--- config.mk ---
export PLATFORM = asap7
export DESIGN_NAME = gardner_ted_avg
export DESIGN_NICKNAME = d
export VERILOG_FILES = /design/src/rtl/gardner_ted_pkg.sv /design/src/rtl/sample_delay_line.sv /design/src/rtl/gardner_ted_avg.sv
export SDC_FILE = /design/constraint.sdc
export NUM_CORES = 1
export LEC_CHECK = 0
export ABC_AREA = 1
export BUFFER_PORTS_ARGS = -buffer_cell BUFx2_ASAP7_75t_R
export CORE_ASPECT_RATIO = 0.8
export CORE_UTILIZATION = 64
export CORNER = BC
export DETAILED_ROUTE_END_ITERATION = 6
export PLACE_DENSITY = 0.82
export SYNTH_ARGS = -nofsm -noshare
export SYNTH_HDL_FRONTEND = slang
export SYNTH_SLANG_ARGS = --single-unit
--- constraint.sdc ---
# times in ps, capacitances in fF
create_clock -name clk -period 1310 [get_ports clk]
set_input_delay 262 -clock clk [delete_from_list [all_inputs] [get_ports clk]]
set_output_delay 262 -clock clk [all_outputs]
set_load 2 [all_outputs]
--- src/rtl/gardner_ted_pkg.sv ---
// Gardner TED shared package.
// Width helpers, saturation and parameter checks.
package gardner_ted_pkg;

  localparam int SatW = 64;

  function automatic int full_bits(
    input int il,
    input int nc
  );
    return 2 * il + 1 + $clog2(nc);
  endfunction

  function automatic int acc_bits(
    input int il,
    input int nc,
    input int avg
  );
    return full_bits(il, nc) + avg;
  endfunction

  function automatic bit params_ok(
    input int sps,
    input int il,
    input int nc,
    input int avg,
    input int ow
  );
    return (sps >= 2) && (sps % 2 == 0) &&
           (il >= 2) && (nc >= 1) &&
           (avg >= 0) && (avg <= 8) &&
           (ow >= 2) && (ow <= SatW) &&
           (acc_bits(il, nc, avg) <= SatW);
  endfunction

  // Clamp to an ow-bit signed range when ow
  // cannot hold fb bits; otherwise pass through.
  function automatic logic signed [SatW-1:0] saturate(
    input logic signed [SatW-1:0] v,
    input int                     ow,
    input int                     fb
  );
    logic signed [SatW-1:0] hi;
    logic signed [SatW-1:0] lo;
    if (ow >= fb || ow >= SatW) return v;
    hi = (64'sd1 <<< (ow - 1)) - 64'sd1;
    lo = -hi - 64'sd1;
    if (v > hi) return hi;
    if (v < lo) return lo;
    return v;
  endfunction

endpackage

--- src/rtl/sample_delay_line.sv ---
// Per-channel sample delay line.
// Shifts on accepted samples; taps at Depth/2 and Depth.
module sample_delay_line #(
  parameter int Depth = 4,
  parameter int Width = 12
) (
  input  logic                    clk,
  input  logic                    rst,
  input  logic                    en,
  input  logic                    clr,
  input  logic signed [Width-1:0] din,
  output logic signed [Width-1:0] tap_half,
  output logic signed [Width-1:0] tap_full
);

  logic signed [Width-1:0] sr [Depth];

  // Shift register: sr[k] holds x[n-1-k].
  always_ff @(posedge clk) begin
    if (rst || clr) begin
      for (int k = 0; k < Depth; k++) sr[k] <= '0;
    end else if (en) begin
      sr[0] <= din;
      for (int k = 1; k < Depth; k++) sr[k] <= sr[k-1];
    end
  end

  assign tap_half = sr[Depth/2-1];
  assign tap_full = sr[Depth-1];

endmodule

--- src/rtl/gardner_ted_avg.sv ---
// N-channel Gardner timing-error detector.
// Averages 2^AvgLog2 strobes, saturates, flags overruns.
module gardner_ted_avg
  import gardner_ted_pkg::*;
#(
  parameter int SamplesPerSymbol = 4,
  parameter int InputLengthBits  = 12,
  parameter int NumChannels      = 2,
  parameter int AvgLog2          = 0,
  parameter int OutputLengthBits = 26
) (
  input  logic                                   clk,
  input  logic                                   rst,
  input  logic [NumChannels*InputLengthBits-1:0] in,
  input  logic                                   in_valid,
  input  logic                                   trigger,
  input  logic                                   clear,
  output logic signed [OutputLengthBits-1:0]     out,
  output logic                                   out_valid,
  input  logic                                   out_ready,
  output logic                                   overrun
);

  localparam int IW = InputLengthBits;
  localparam int NC = NumChannels;
  localparam int FB = full_bits(IW, NC);
  localparam int AW = acc_bits(IW, NC, AvgLog2);
  localparam int CW = (AvgLog2 > 0) ? AvgLog2 : 1;
  localparam int PW = 2 * IW + 1;

  if (!params_ok(SamplesPerSymbol, IW, NC,
                 AvgLog2, OutputLengthBits)) begin : g_bad
    $error("gardner_ted_avg: illegal parameters");
  end

  logic signed [IW-1:0] x      [NC];
  logic signed [IW-1:0] tap_h  [NC];
  logic signed [IW-1:0] tap_f  [NC];
  logic signed [IW:0]   diff   [NC];
  logic signed [PW-1:0] prod   [NC];

  for (genvar c = 0; c < NC; c++) begin : g_ch
    assign x[c] = in[c*IW +: IW];

    sample_delay_line #(
      .Depth(SamplesPerSymbol),
      .Width(IW)
    ) u_dl (
      .clk     (clk),
      .rst     (rst),
      .en      (in_valid),
      .clr     (clear),
      .din     (x[c]),
      .tap_half(tap_h[c]),
      .tap_full(tap_f[c])
    );

    assign diff[c] = (IW+1)'(tap_f[c])
                   - (IW+1)'(x[c]);
    assign prod[c] = PW'(diff[c]) * PW'(tap_h[c]);
  end

  logic signed [FB-1:0] e;
  logic signed [AW-1:0] acc;
  logic signed [AW-1:0] acc_sum;
  logic signed [AW-1:0] avg;
  logic [CW-1:0]        cnt;
  logic                 strobe;
  logic                 last;
  logic                 done;
  logic signed [OutputLengthBits-1:0] res;

  // Full-precision sum of per-channel errors.
  always_comb begin
    e = '0;
    for (int c = 0; c < NC; c++) begin
      e = e + FB'(prod[c]);
    end
  end

  assign strobe  = in_valid && trigger && !clear;
  assign last    = (AvgLog2 == 0) ? 1'b1
                 : (cnt == CW'((1 << AvgLog2) - 1));
  assign done    = strobe && last;
  assign acc_sum = acc + AW'(e);
  assign avg     = acc_sum >>> AvgLog2;
  assign res     = OutputLengthBits'(
                     saturate(SatW'(avg),
                              OutputLengthBits, FB));

  // Accumulate strobes; restart after each result.
  always_ff @(posedge clk) begin
    if (rst || clear) begin
      acc <= '0;
      cnt <= '0;
    end else if (strobe) begin
      if (last) begin
        acc <= '0;
        cnt <= '0;
      end else begin
        acc <= acc_sum;
        cnt <= cnt + CW'(1);
      end
    end
  end

  // Output register with valid/ready and sticky overrun.
  always_ff @(posedge clk) begin
    if (rst) begin
      out       <= '0;
      out_valid <= 1'b0;
      overrun   <= 1'b0;
    end else if (done) begin
      out       <= res;
      out_valid <= 1'b1;
      if (out_valid && !out_ready) overrun <= 1'b1;
    end else if (out_valid && out_ready) begin
      out_valid <= 1'b0;
    end
  end

endmodule

### Word level (Yosys, flattened, before mapping)

Memory sizes are Yosys's and may differ from the RTL's.
Index checks and enable logic that the tools add are counted.

| word-level totals | value |
|---|---|
| flip-flop bits (word level) | 28 |
| RAM bits | 96 |
| input port bits | 30 |
| word-level logic and storage cells | 42 |
| memories | 2 |

| cells by class | value |
|---|---|
| add/sub/neg operators | 3 |
| multipliers | 2 |
| mux-type cells | 15 |
| bitwise operators | 8 |
| reduce and logical (&&, ||, !) cells | 9 |

Memories:

| name | depth | width | rd ports | clocked after Yosys merged registers in | write ports | line | source |
|---|---|---|---|---|---|---|---|
| g_ch[0].u_dl.sr | 4 | 12 | 4 | 0 | 4 | sample_delay_line.sv:16 | `logic signed [Width-1:0] sr [Depth];` |
| g_ch[1].u_dl.sr | 4 | 12 | 4 | 0 | 4 | sample_delay_line.sv:16 |  |

Operators with widths:

| operator | count |
|---|---|
| 12-bit 2-to-1 mux | 8 |
| 13-bit by 12-bit multiplier with 25-bit output | 2 |
| 25-bit by 25-bit adder with 26-bit output | 1 |
| 12-bit by 12-bit subtractor with 13-bit output | 2 |
| 1-bit OR | 8 |
| 1-bit 2-to-1 mux | 7 |
| 1-bit logical AND | 4 |
| 1-bit zero test | 2 |
| 2-bit AND reduction | 1 |
| 2-bit nonzero test | 1 |
| 1-bit logical OR | 1 |

### Depth between registers and ports, before layout

Gate-level depths: netlist of run 1.

| depth | value |
|---|---|
| word-level depth | 4 |
| gate-level depth with buffers | 41 |

### Hierarchy

Synthesis of run 1 repeated with hierarchy kept, for this count alone.

| second synthesis, totals | value |
|---|---|
| cell total of the unflattened synthesis | 2,529 |
| area total of the unflattened synthesis | 290.084 µm² |

Modules (own cells, without submodules):

| module | times used | cells each | area each (µm²) | seq. area each (µm²) |
|---|---|---|---|---|
| gardner_ted_avg | 1 | 1,955 | 205.753 | 8.165 |
| sample_delay_line | 2 | 287 | 42.165 | 13.997 |

### Least setup slack after synthesis of run 1

OpenSTA, ideal clock, no wires.

| timing | value |
|---|---|
| path kind | input-to-reg |
| from | input port in[4] |
| to | register out[20] |
| library setup time | 15.1 ps |
| arrival | 1,046.6 ps |
| required time | 1,294.9 ps |
| slack | 248.3 ps |
| stages | 36 |
| cells stage by stage | XNOR2x2 INVx1 AND2x2 AO21x1 NAND2x1 AOI22x1 NAND2x1 NAND2x1 NAND2x1 OA211x2 FAx1 BUFx2 INVx1 NOR2x1 FAx1 INVx1 FAx1 INVx1 FAx1 INVx1 FAx1 INVx1 FAx1 INVx1 FAx1 INVx1 FAx1 XOR2x2 AOI21x1 INVx1 AO21x1 AO21x1 AO21x1 AO21x1 XOR2x2 OA21x2 |

| on the way | value |
|---|---|
| cells in the longest elaborated chain, start to end | 3 |

RTL lines:

| item | line | source |
|---|---|---|
| from (decl) | gardner_ted_avg.sv:14 | `input logic [NumChannels*InputLengthBits-1:0] in,` |
| 12-bit by 12-bit subtractor with 13-bit output | gardner_ted_avg.sv:59 | `- (IW+1)'(x[c]);` |
| 13-bit by 12-bit multiplier with 25-bit output | gardner_ted_avg.sv:60 | `assign prod[c] = PW'(diff[c]) * PW'(tap_h[c]);` |
| 25-bit by 25-bit adder with 26-bit output | gardner_ted_avg.sv:77 | `e = e + FB'(prod[c]);` |
| to (signal assigned) | gardner_ted_avg.sv:114 | `out <= res;` |
| to (decl) | gardner_ted_avg.sv:18 | `output logic signed [OutputLengthBits-1:0] out,` |

Every way passes these cells.
A chain may end at the register's enable or synchronous reset.

### Final worst setup path of run 1

| timing | value |
|---|---|
| from | input port in[15] |
| to | register out[25] |

The elaborated chain is that of the path after synthesis.

==> results of run 1 <==
flip-flops by register name, summed over array words and instances (netlist names):
register and flops:
g_ch.u_dl.sr 96, out 26, out_valid 1, overrun 1
worst min path at each step:
stage	endpoint	slack, ps	depth (start not counted)
final	g_ch[1].u_dl.sr[1][6]$_SDFFCE_PN0P_	35	2
after global routing	g_ch[0].u_dl.sr[0][41]$_SDFFCE_PN0P_	37	2
after CTS	out[9]$_SDFFE_PP0P_	37	1
after detailed placement	out[9]$_SDFFE_PP0P_	36	1
after global placement	out[8]$_SDFFE_PP0P_	36	1
after floorplan	out[4]$_SDFFE_PP0P_	35	1
cell type report:
class | count | area share [%]
multi-input cells | 1331 | 68.1
clock buffers | 24 | 2.76
well taps | 130 | 1.46
repair buffers | 62 | 1.77
clock inverters | 8 | 0.371
inverters | 680 | 11.6
flip-flops and latches | 124 | 13.9
per-layer routing:
metal  up-vias  track usage, %
M4         108            4.01
M3        1189            26.5
M2        9384            29.6
M7           -               0
M1        5780               -
M5           2            2.27
M6           2               0
power groups by stage:
stage / Clock, mW / Sequential (mW) / Combinational [mW]
finish: 0.240 / 0.149 / 0.0831
global route: 0.247 / 0.149 / 0.0867
CTS: 0.239 / 0.149 / 0.0832
detailed placement: 0 / 0.153 / 0.0830
global placement: 0 / 0.153 / 0.0821
floorplan: 0 / 0.152 / 0.0737
through the flow:
stage          total power [mW]  setup slack (ps)  cells  area, um2  utilization [%]
3_3_place_gp              0.235               125   2327        251             64.8
2_1_floorplan             0.226               248   2233        250                -
5_1_grt                   0.482               138   2359        259             66.9
4_1_cts                   0.471               175   2359        259             66.9
6_report                  0.472               164   2359        259             66.9
3_5_place_dp              0.236               110   2327        251             64.8
worst max-delay path: cells and delay by family:
family          cells  cell delay (ps)
compound gates      7              126
xor+xnor            7              207
buf+inv             6               84
fa+ha+maj           6              364
simple gates       10              134
cell usage in the layout (no fill, tap or decap), types with 56 or more instances in the layout:
cell type	count
AO21x1	64
XOR2x2	152
FAx1	309
AO22x1	98
OA21x2	56
BUFx2	58
INVx1	670
NAND2x1	89
AND2x2	196
DFFHQNx1	124
NOR2x1	174
cells by family (layout without fill, tap and decap cells):
logic type	after synthesis	in the layout	synth area share (%)
flip-flops	124	124	14.4
XOR/XNOR	186	186	11.9
buffers and inverters	778	774	15.0
AND/OR/NAND/NOR	516	516	18.7
AO/OA/AOI/OAI	311	311	14.3
adder cells (fa/ha/maj)	318	318	25.7
==> impl_metrics.env, run 1 <==
export IMPL_outcome="completed"
export IMPL_cts_root_buf="BUFx8"
export IMPL_switchingPower_uw=128
export IMPL_synth_top_area_share_pct=25.2
export IMPL_rrSetupSlack_ps=318
export IMPL_ys_async_sr_fraction_pct=0
export IMPL_ir_drop_v=0.00105
export IMPL_fin_tns_setup_ps=0
export IMPL_ios=58
export IMPL_wirelength_um=4740
export IMPL_highest_layer="M7"
export IMPL_worst_pin_slew_ps=227
export IMPL_rsz0062_at_grt="no"
export IMPL_syn_cell_area_um2=250
export IMPL_hpwl_um=4090
export IMPL_slew_headroom_pct=29.1
export IMPL_power_density_nw_per_um2=1820
export IMPL_multi_input_area_um2=177
export IMPL_synthesis_nets=2572
export IMPL_reg2reg_to="out[25]$_SDFFE_PP0P_"
export IMPL_cts_inserted_buffers=17
export IMPL_synth_largest_area_cell="FAx1"
export IMPL_combPwrFrac_pct=17.6
export IMPL_wl_m3_um=2430
export IMPL_synth_seq_area_share_pct=14.4
export IMPL_grt_max_degree=97
export IMPL_min_period_over_period_pct=87.5
export IMPL_synth_avg_cell_area_um2=0.112
export IMPL_synth_ff_type="DFFHQNx1"
export IMPL_fmax_mhz=873
export IMPL_via_per_inst=6.98
export IMPL_synthCells=2233
export IMPL_yosysUniqueCellTypes=39
export IMPL_syn2layout_area_growth_pct=3.57
export IMPL_drive_above_1_share_pct=25.9
export IMPL_cap_violations=0
export IMPL_start_util_pct=64.6
export IMPL_hold_class="register to register"
export IMPL_fin_crit_ps=1146
export IMPL_synth_seq_cells=124
export IMPL_synth_most_common_cell="INVx1"
export IMPL_end_kind="register"
export IMPL_rows=65
export IMPL_r2r_start="g_ch[1].u_dl.sr[3][4]$_SDFFCE_PN0P_"
export IMPL_nets=2555
export IMPL_port_buffers=57
export IMPL_clk_pin_slew_ps=11
export IMPL_grt_usage_pct=12.8
export IMPL_vias=16500
export IMPL_die_area_um2=475
export IMPL_place_congestion=0.641
export IMPL_drc=0
export IMPL_worstHoldStart="g_ch[1].u_dl.sr[0][6]$_SDFFCE_PN0P_"
export IMPL_m2_length_um=1560
export IMPL_cp_startpoint="in[15]"
export IMPL_critPathArrivalTime_ps=1190
export IMPL_yosys_warnings=1
export IMPL_cts_hold_buf=0
export IMPL_finalMaxSlewViolations=0
export IMPL_hold_viol=0
export IMPL_seqPwrFrac_pct=31.5
export IMPL_hold_worst_slack_ps=35.1
export IMPL_clockBufferDepth=2
export IMPL_p_sw_share_pct=27.1
export IMPL_setup_viol=0
export IMPL_fillers=1921
export IMPL_die_x_um=24.1
export IMPL_postCtsSetupRepairBufs=0
export IMPL_dr_wl_m4_um=643
export IMPL_grt_pass1_wl_um=7860
export IMPL_yosys_top_cells_area="FAx1 (25%), DFFHQNx1 (14%), INVx1 (12%)"
export IMPL_crit_end="out[25]$_SDFFE_PP0P_"
export IMPL_synth_common_cells="INVx1 (670), FAx1 (309), AND2x2 (196)"
export IMPL_cts_sinks=124
export IMPL_crit_path_frequent_cell="FAx1"
export IMPL_cpPeakStageDelay_ps=136
export IMPL_clk_latency_ps=77
export IMPL_critPathKind="primary input to register"
export IMPL_reg2reg_depth=34
export IMPL_path_max_fanout=11
export IMPL_core_um2=388
export IMPL_cts_resized=0
export IMPL_fp_dieH_um=19.7
export IMPL_grt_overflow=0
export IMPL_grt_pass1_vias=16300
export IMPL_clkPwrFrac_pct=50.9
export IMPL_crit_required_ps=1354
export IMPL_p_leak_nw=194
export IMPL_regArea_um2=36.2
export IMPL_htreeDepth=4
export IMPL_worst_path_max_delay_cell="FAx1"
export IMPL_p_int_uw=344
export IMPL_detail_route_antenna_nets=0
export IMPL_routedWlPerCell_um=2.01
export IMPL_cts_tree="built"
export IMPL_start_kind="primary input"
export IMPL_drt_initial_drc_count=375
export IMPL_antenna_cells=0
export IMPL_clock_skew_ps=24.4
export IMPL_drt_pre_antenna_iters=4
No activity file was read; power rests on OpenSTA's default activity.
==> run 2: changes to the inputs <==
Settings changed: CORE_UTILIZATION 64 to 58, PLACE_DENSITY 0.82 to 0.78, REMOVE_ABC_BUFFERS set to 1.
Clock period 1310 ps to 942 ps, I/O delays scaled along.
==> run 2 against run 1 <==
  * Sequential power is 39% higher
  * Global-route usage is 1.1 points lower
  * Sequential cell count stayed put
  * Die area is 9.4% higher
  * Highest routed layer is now M6
  * Register-to-register slack worse by 190 ps
  * First-iteration DRC count is 1.1% lower
==> impl_metrics.env, run 2 (synthesis results as in run 1) <==
export IMPL_outcome="completed"
export IMPL_grt_max_degree=97
export IMPL_dp_slack_ps=-26.6
export IMPL_cts_tree="built"
export IMPL_cpPeakStageDelay_ps=54
export IMPL_start_kind="primary input"
export IMPL_min_period_over_period_pct=96.3
export IMPL_top_register="g_ch.u_dl.sr"
export IMPL_htreeDepth=4
export IMPL_fillers=2113
export IMPL_drt_initial_drc_count=371
export IMPL_grt_pass1_vias=16500
export IMPL_drive_above_1_share_pct=28.0
export IMPL_cts_sinks=124
export IMPL_clockBufferDepth=2
export IMPL_start_util_pct=58.9
export IMPL_dpl_cell_count=2398
export IMPL_grt_usage_pct=11.7
export IMPL_port_buffers=57
export IMPL_grt_pass1_wl_um=7960
export IMPL_worstHoldStart="out[9]$_SDFFE_PP0P_"
export IMPL_clk_pin_slew_ps=12
export IMPL_hpwl_um=4130
export IMPL_cts_inserted_buffers=17
export IMPL_detail_route_antenna_nets=0
export IMPL_die_x_um=25.2
export IMPL_syn2layout_area_growth_pct=6.19
export IMPL_path_max_fanout=4
export IMPL_critPathArrivalTime_ps=951
export IMPL_clk_latency_ps=63
export IMPL_drc=0
export IMPL_end_kind="register"
export IMPL_cts_resized=0
export IMPL_clock_skew_ps=5.88
export IMPL_cap_violations=0
export IMPL_p_leak_nw=200
export IMPL_worst_pin_slew_ps=276
export IMPL_power_density_nw_per_um2=2430
export IMPL_rsz0062_at_grt="no"
export IMPL_cts_hold_buf=0
export IMPL_place_congestion=0.657
export IMPL_routedWlPerCell_um=1.98
export IMPL_ir_drop_v=0.00148
export IMPL_hold_viol=0
export IMPL_hold_class="register to register"
export IMPL_antenna_cells=0
export IMPL_cts_root_buf="BUFx8"
export IMPL_final_common_cell="INVx1"
export IMPL_slew_headroom_pct=13.8
export IMPL_grt_overflow=0
export IMPL_crit_required_ps=986
export IMPL_setup_viol=0
export IMPL_die_area_um2=519
export IMPL_crit_path_frequent_cell="FAx1"
export IMPL_cp_startpoint="in[2]"
export IMPL_drt_pre_antenna_iters=4
export IMPL_wirelength_um=4810
export IMPL_largest_reg_flops=96
export IMPL_fp_dieH_um=20.6
export IMPL_fmax_mhz=1100
export IMPL_core_um2=425
export IMPL_nets=2621
export IMPL_fin_ws_ps=35.1
export IMPL_hold_worst_slack_ps=36.4
export IMPL_r2r_start="g_ch[0].u_dl.sr[0][40]$_SDFFCE_PN0P_"
export IMPL_vias=16700
export IMPL_critPathKind="primary input to register"
export IMPL_finalMaxSlewViolations=0
export IMPL_worst_path_max_delay_cell="FAx1"
export IMPL_regArea_um2=36.2
export IMPL_multi_input_area_um2=177
export IMPL_postCtsSetupRepairBufs=0
export IMPL_via_per_inst=6.86
export IMPL_rows=68
export IMPL_final_cells=2431
export IMPL_fin_crit_ps=907
export IMPL_top_regs="g_ch.u_dl.sr x96, out x26"
export IMPL_final_cell_mix="INVx1 (670), FAx1 (309), AND2x2 (196), NOR2x1 (174), XOR2x2 (152)"
export IMPL_ios=58
## run 2: cell type report
class	instances	share of cell area (%)
Tap cell	136	1.49
Clock inverter	14	1.08
Clock buffer	18	2.16
Inverter	680	11.3
Timing Repair Buffer	128	3.94
Sequential cell	124	13.6
Multi-Input combinational cell	1331	66.5
## run 2: critical path, delay by kind of cell
| kind | cells | cell delay [ps] |
|---|---|---|
| adders and majority gates | 8 | 341 |
| buffers and inverters | 7 | 103 |
| xor gates and xnor gates | 2 | 61 |
| AOI/OAI and AO/OA | 8 | 127 |
| and+or+nand+nor | 9 | 123 |
## run 2: routing by layer
metal / global-route usage [%] / wire length [um] / up-vias
M7: 0 / 0 / -
M6: 0 / 2 / 0
M5: 2.13 / 106 / 4
M4: 3.58 / 672 / 112
M3: 24.0 / 2440 / 1184
M2: 27.4 / 1600 / 9464
M1: - / - / 5911
## run 2: final timing paths
path | end | slack (ps) | cells after the start
worst min register to register | out[9]$_SDFFE_PP0P_ | 36 | 1
worst max-delay path | out[24]$_SDFFE_PP0P_ | 35 | 34
worst max register to register | out[24]$_SDFFE_PP0P_ | 130 | 32
worst min-delay path | out[9]$_SDFFE_PP0P_ | 36 | 1
## run 2: stage by stage
step | area [um2] | setup TNS [ps] | power [mW] | utilization (%)
after global placement | 257 | -54.1 | 0.335 | 60.5
after floorplan | 243 | -1607 | 0.308 | -
after CTS | 266 | 0 | 0.648 | 62.5
final | 266 | 0 | 0.646 | 62.5
after global routing | 266 | 0 | 0.661 | 62.5
after detailed placement | 257 | -176 | 0.336 | 60.5
## run 2: power by group
part           total [mW]  internal, mW  switching [mW]
logic               0.124        0.0522          0.0714
registers           0.207         0.204         0.00235
clock network       0.315         0.191           0.125
total               0.646         0.447           0.199
==> run 3: changes to the inputs <==
Settings changed: ABC_AREA 1 to 0, BUFFER_PORTS_ARGS -buffer_cell BUFx2_ASAP7_75t_R to unset, CORE_UTILIZATION 58 to 59, DONT_BUFFER_PORTS set to 1.
==> run 3 against run 2 <==
  * Clock power up 3%
  * Critical endpoint unchanged
  * Area after synthesis is 3.4% higher
  * Utilization grew 1.3 points
==> impl_metrics.env, run 3 <==
export IMPL_outcome="completed"
export IMPL_ios=58
export IMPL_r2r_start="g_ch[0].u_dl.sr[0][40]$_SDFFCE_PN0P_"
export IMPL_fillers=2171
export IMPL_yosys_warnings=1
export IMPL_place_congestion=0.621
export IMPL_drt_initial_drc_count=470
export IMPL_clk_pin_slew_ps=11
export IMPL_hold_class="register to register"
export IMPL_wirelength_um=5370
export IMPL_final_common_cell="INVx1"
export IMPL_min_period_over_period_pct=97.7
export IMPL_ir_drop_v=0.00145
export IMPL_start_util_pct=59.4
export IMPL_vias=17500
export IMPL_htreeDepth=4
export IMPL_grt_overflow=0
export IMPL_synth_ff_type="DFFHQNx1"
export IMPL_drc=0
export IMPL_synth_largest_area_cell="FAx1"
export IMPL_regArea_um2=36.2
export IMPL_hpwl_um=4480
export IMPL_fin_crit_ps=920
export IMPL_rrSetupSlack_ps=84
export IMPL_synth_avg_cell_area_um2=0.116
export IMPL_start_kind="primary input"
export IMPL_cts_sinks=124
export IMPL_critPathArrivalTime_ps=966
export IMPL_yosysUniqueCellTypes=45
export IMPL_routedWlPerCell_um=2.19
export IMPL_grt_usage_pct=12.8
export IMPL_seqPwrFrac_pct=30.3
export IMPL_syn_cell_area_um2=259
export IMPL_synth_seq_area_share_pct=14.0
export IMPL_fp_dieH_um=20.7
export IMPL_holdPathStages=1
export IMPL_p_leak_nw=210
export IMPL_clk_latency_ps=67
export IMPL_clock_skew_ps=11.2
export IMPL_reg2reg_to="out[24]$_SDFFE_PP0P_"
export IMPL_cpPeakStageDelay_ps=48
export IMPL_clockBufferDepth=2
export IMPL_die_area_um2=527
export IMPL_switchingPower_uw=203
export IMPL_cts_hold_buf=0
export IMPL_hold_worst_slack_ps=30.7
export IMPL_p_int_uw=483
export IMPL_grt_pass1_vias=17300
export IMPL_path_max_fanout=6
export IMPL_synthCells=2226
export IMPL_cts_root_buf="BUFx8"
export IMPL_multi_input_area_um2=188
export IMPL_grt_max_degree=44
export IMPL_grt_pass1_wl_um=8610
export IMPL_yosys_top_cells_area="FAx1 (24%), DFFHQNx1 (14%), INVx1 (9.9%)"
export IMPL_crit_required_ps=988
export IMPL_critPathTopFamily="adder cells"
export IMPL_slew_headroom_pct=40.4
export IMPL_ys_async_sr_fraction_pct=0
export IMPL_fin_ws_ps=22.0
export IMPL_drive_above_1_share_pct=31.4
export IMPL_antenna_cells=0
export IMPL_rows=69
export IMPL_port_buffers=0
export IMPL_top_register="g_ch.u_dl.sr"
export IMPL_worst_pin_slew_ps=191
export IMPL_power_uw=686
export IMPL_synth_most_common_cell="INVx1"
export IMPL_nets=2644
export IMPL_top_regs="g_ch.u_dl.sr x96, out x26"
export IMPL_synth_seq_cells=124
export IMPL_critPathBufInv=8
export IMPL_finalMaxSlewViolations=0
export IMPL_worstHoldStart="g_ch[0].u_dl.sr[0][24]$_SDFFCE_PN0P_"
export IMPL_final_cell_mix="INVx1 (587), FAx1 (309), NOR2x1 (202), BUFx3 (171), XNOR2x2 (138)"
export IMPL_crit_path_frequent_cell="FAx1"
export IMPL_synth_common_cells="INVx1 (587), FAx1 (309), NOR2x1 (202)"
export IMPL_critPathKind="primary input to register"
export IMPL_worst_path_max_delay_cell="FAx1"
export IMPL_cts_tree="built"
export IMPL_reg2reg_depth=32
export IMPL_largest_reg_flops=96
export IMPL_synth_top_area_share_pct=24.4
export IMPL_end_kind="register"
export IMPL_combPwrFrac_pct=22.6
export IMPL_dp_slack_ps=-52.9
export IMPL_postLayoutCoreUtil_pct=63.8
export IMPL_clkPwrFrac_pct=47.1
export IMPL_core_um2=436
export IMPL_hold_viol=0
export IMPL_drt_pre_antenna_iters=5
export IMPL_setup_viol=0
export IMPL_die_x_um=25.4
export IMPL_cap_violations=0
export IMPL_p_sw_share_pct=29.6
export IMPL_fmax_mhz=1090
export IMPL_detail_route_antenna_nets=0
export IMPL_power_density_nw_per_um2=2470
export IMPL_min_to="g_ch[0].u_dl.sr[0][36]$_SDFFCE_PN0P_"
export IMPL_cts_inserted_buffers=17
export IMPL_via_per_inst=7.14
export IMPL_syn2layout_area_growth_pct=7.38
==> run 3: kinds of logic after synthesis <==
kind of cell    count (synthesis)  share of synthesized area (%)
buf+inv                       707                           13.6
xor+xnor                      204                           12.7
fa+ha+maj                     350                           26.4
simple gates                  566                           19.8
flops                         124                           14.0
compound gates                275                           13.5
==> run 3: metal layers <==
metal / routed length (um) / vias up / GRT usage [%]
M7: 0 / - / 0
M6: 1 / 0 / 0
M5: 116 / 4 / 2.32
M4: 734 / 99 / 3.79
M3: 2830 / 1235 / 27.6
M2: 1690 / 10000 / 28.6
M1: - / 6185 / -
==> run 3: area by class of cell <==
class                           instances  share of cell area [%]
Sequential cell                       124                    13.0
Tap cell                              138                    1.45
Clock buffer                           21                    2.33
Multi-Input combinational cell       1395                    67.5
Inverter                              587                    9.23
Clock inverter                         11                   0.629
Timing Repair Buffer                  180                    5.84
==> run 3: how the worst max path moves through the flow <==
stage	start	depth (start not counted)	endpoint
floorplan	in[6]	30	out[24]$_SDFFE_PP0P_
global placement	in[0]	31	out[24]$_SDFFE_PP0P_
detailed placement	in[12]	32	out[24]$_SDFFE_PP0P_
CTS	in[12]	32	out[24]$_SDFFE_PP0P_
global route	in[12]	33	out[24]$_SDFFE_PP0P_
finish	in[12]	33	out[24]$_SDFFE_PP0P_
==> run 3: through the flow <==
stage / TNS, ps / cells / cell area, um2
after floorplan: -2651 / 2106 / 249
after detailed placement: -348 / 2407 / 268
final: 0 / 2456 / 278
after global routing: -0.797 / 2456 / 278
after global placement: -246 / 2407 / 268
after CTS: 0 / 2439 / 276
==> run 3: repair_timing <==
item | 4_1_cts | 5_1_grt
setup buffers | 0 | 17
endpoints found under the setup margin | 0 | 6
resized for setup | 0 | 5
==> run 3: power groups by stage <==
stage	sequential, mW	clock [mW]	combinational [mW]
finish	0.208	0.323	0.155
global route	0.208	0.332	0.161
CTS	0.208	0.325	0.152
detailed placement	0.213	0	0.152
global placement	0.213	0	0.150
floorplan	0.213	0	0.118
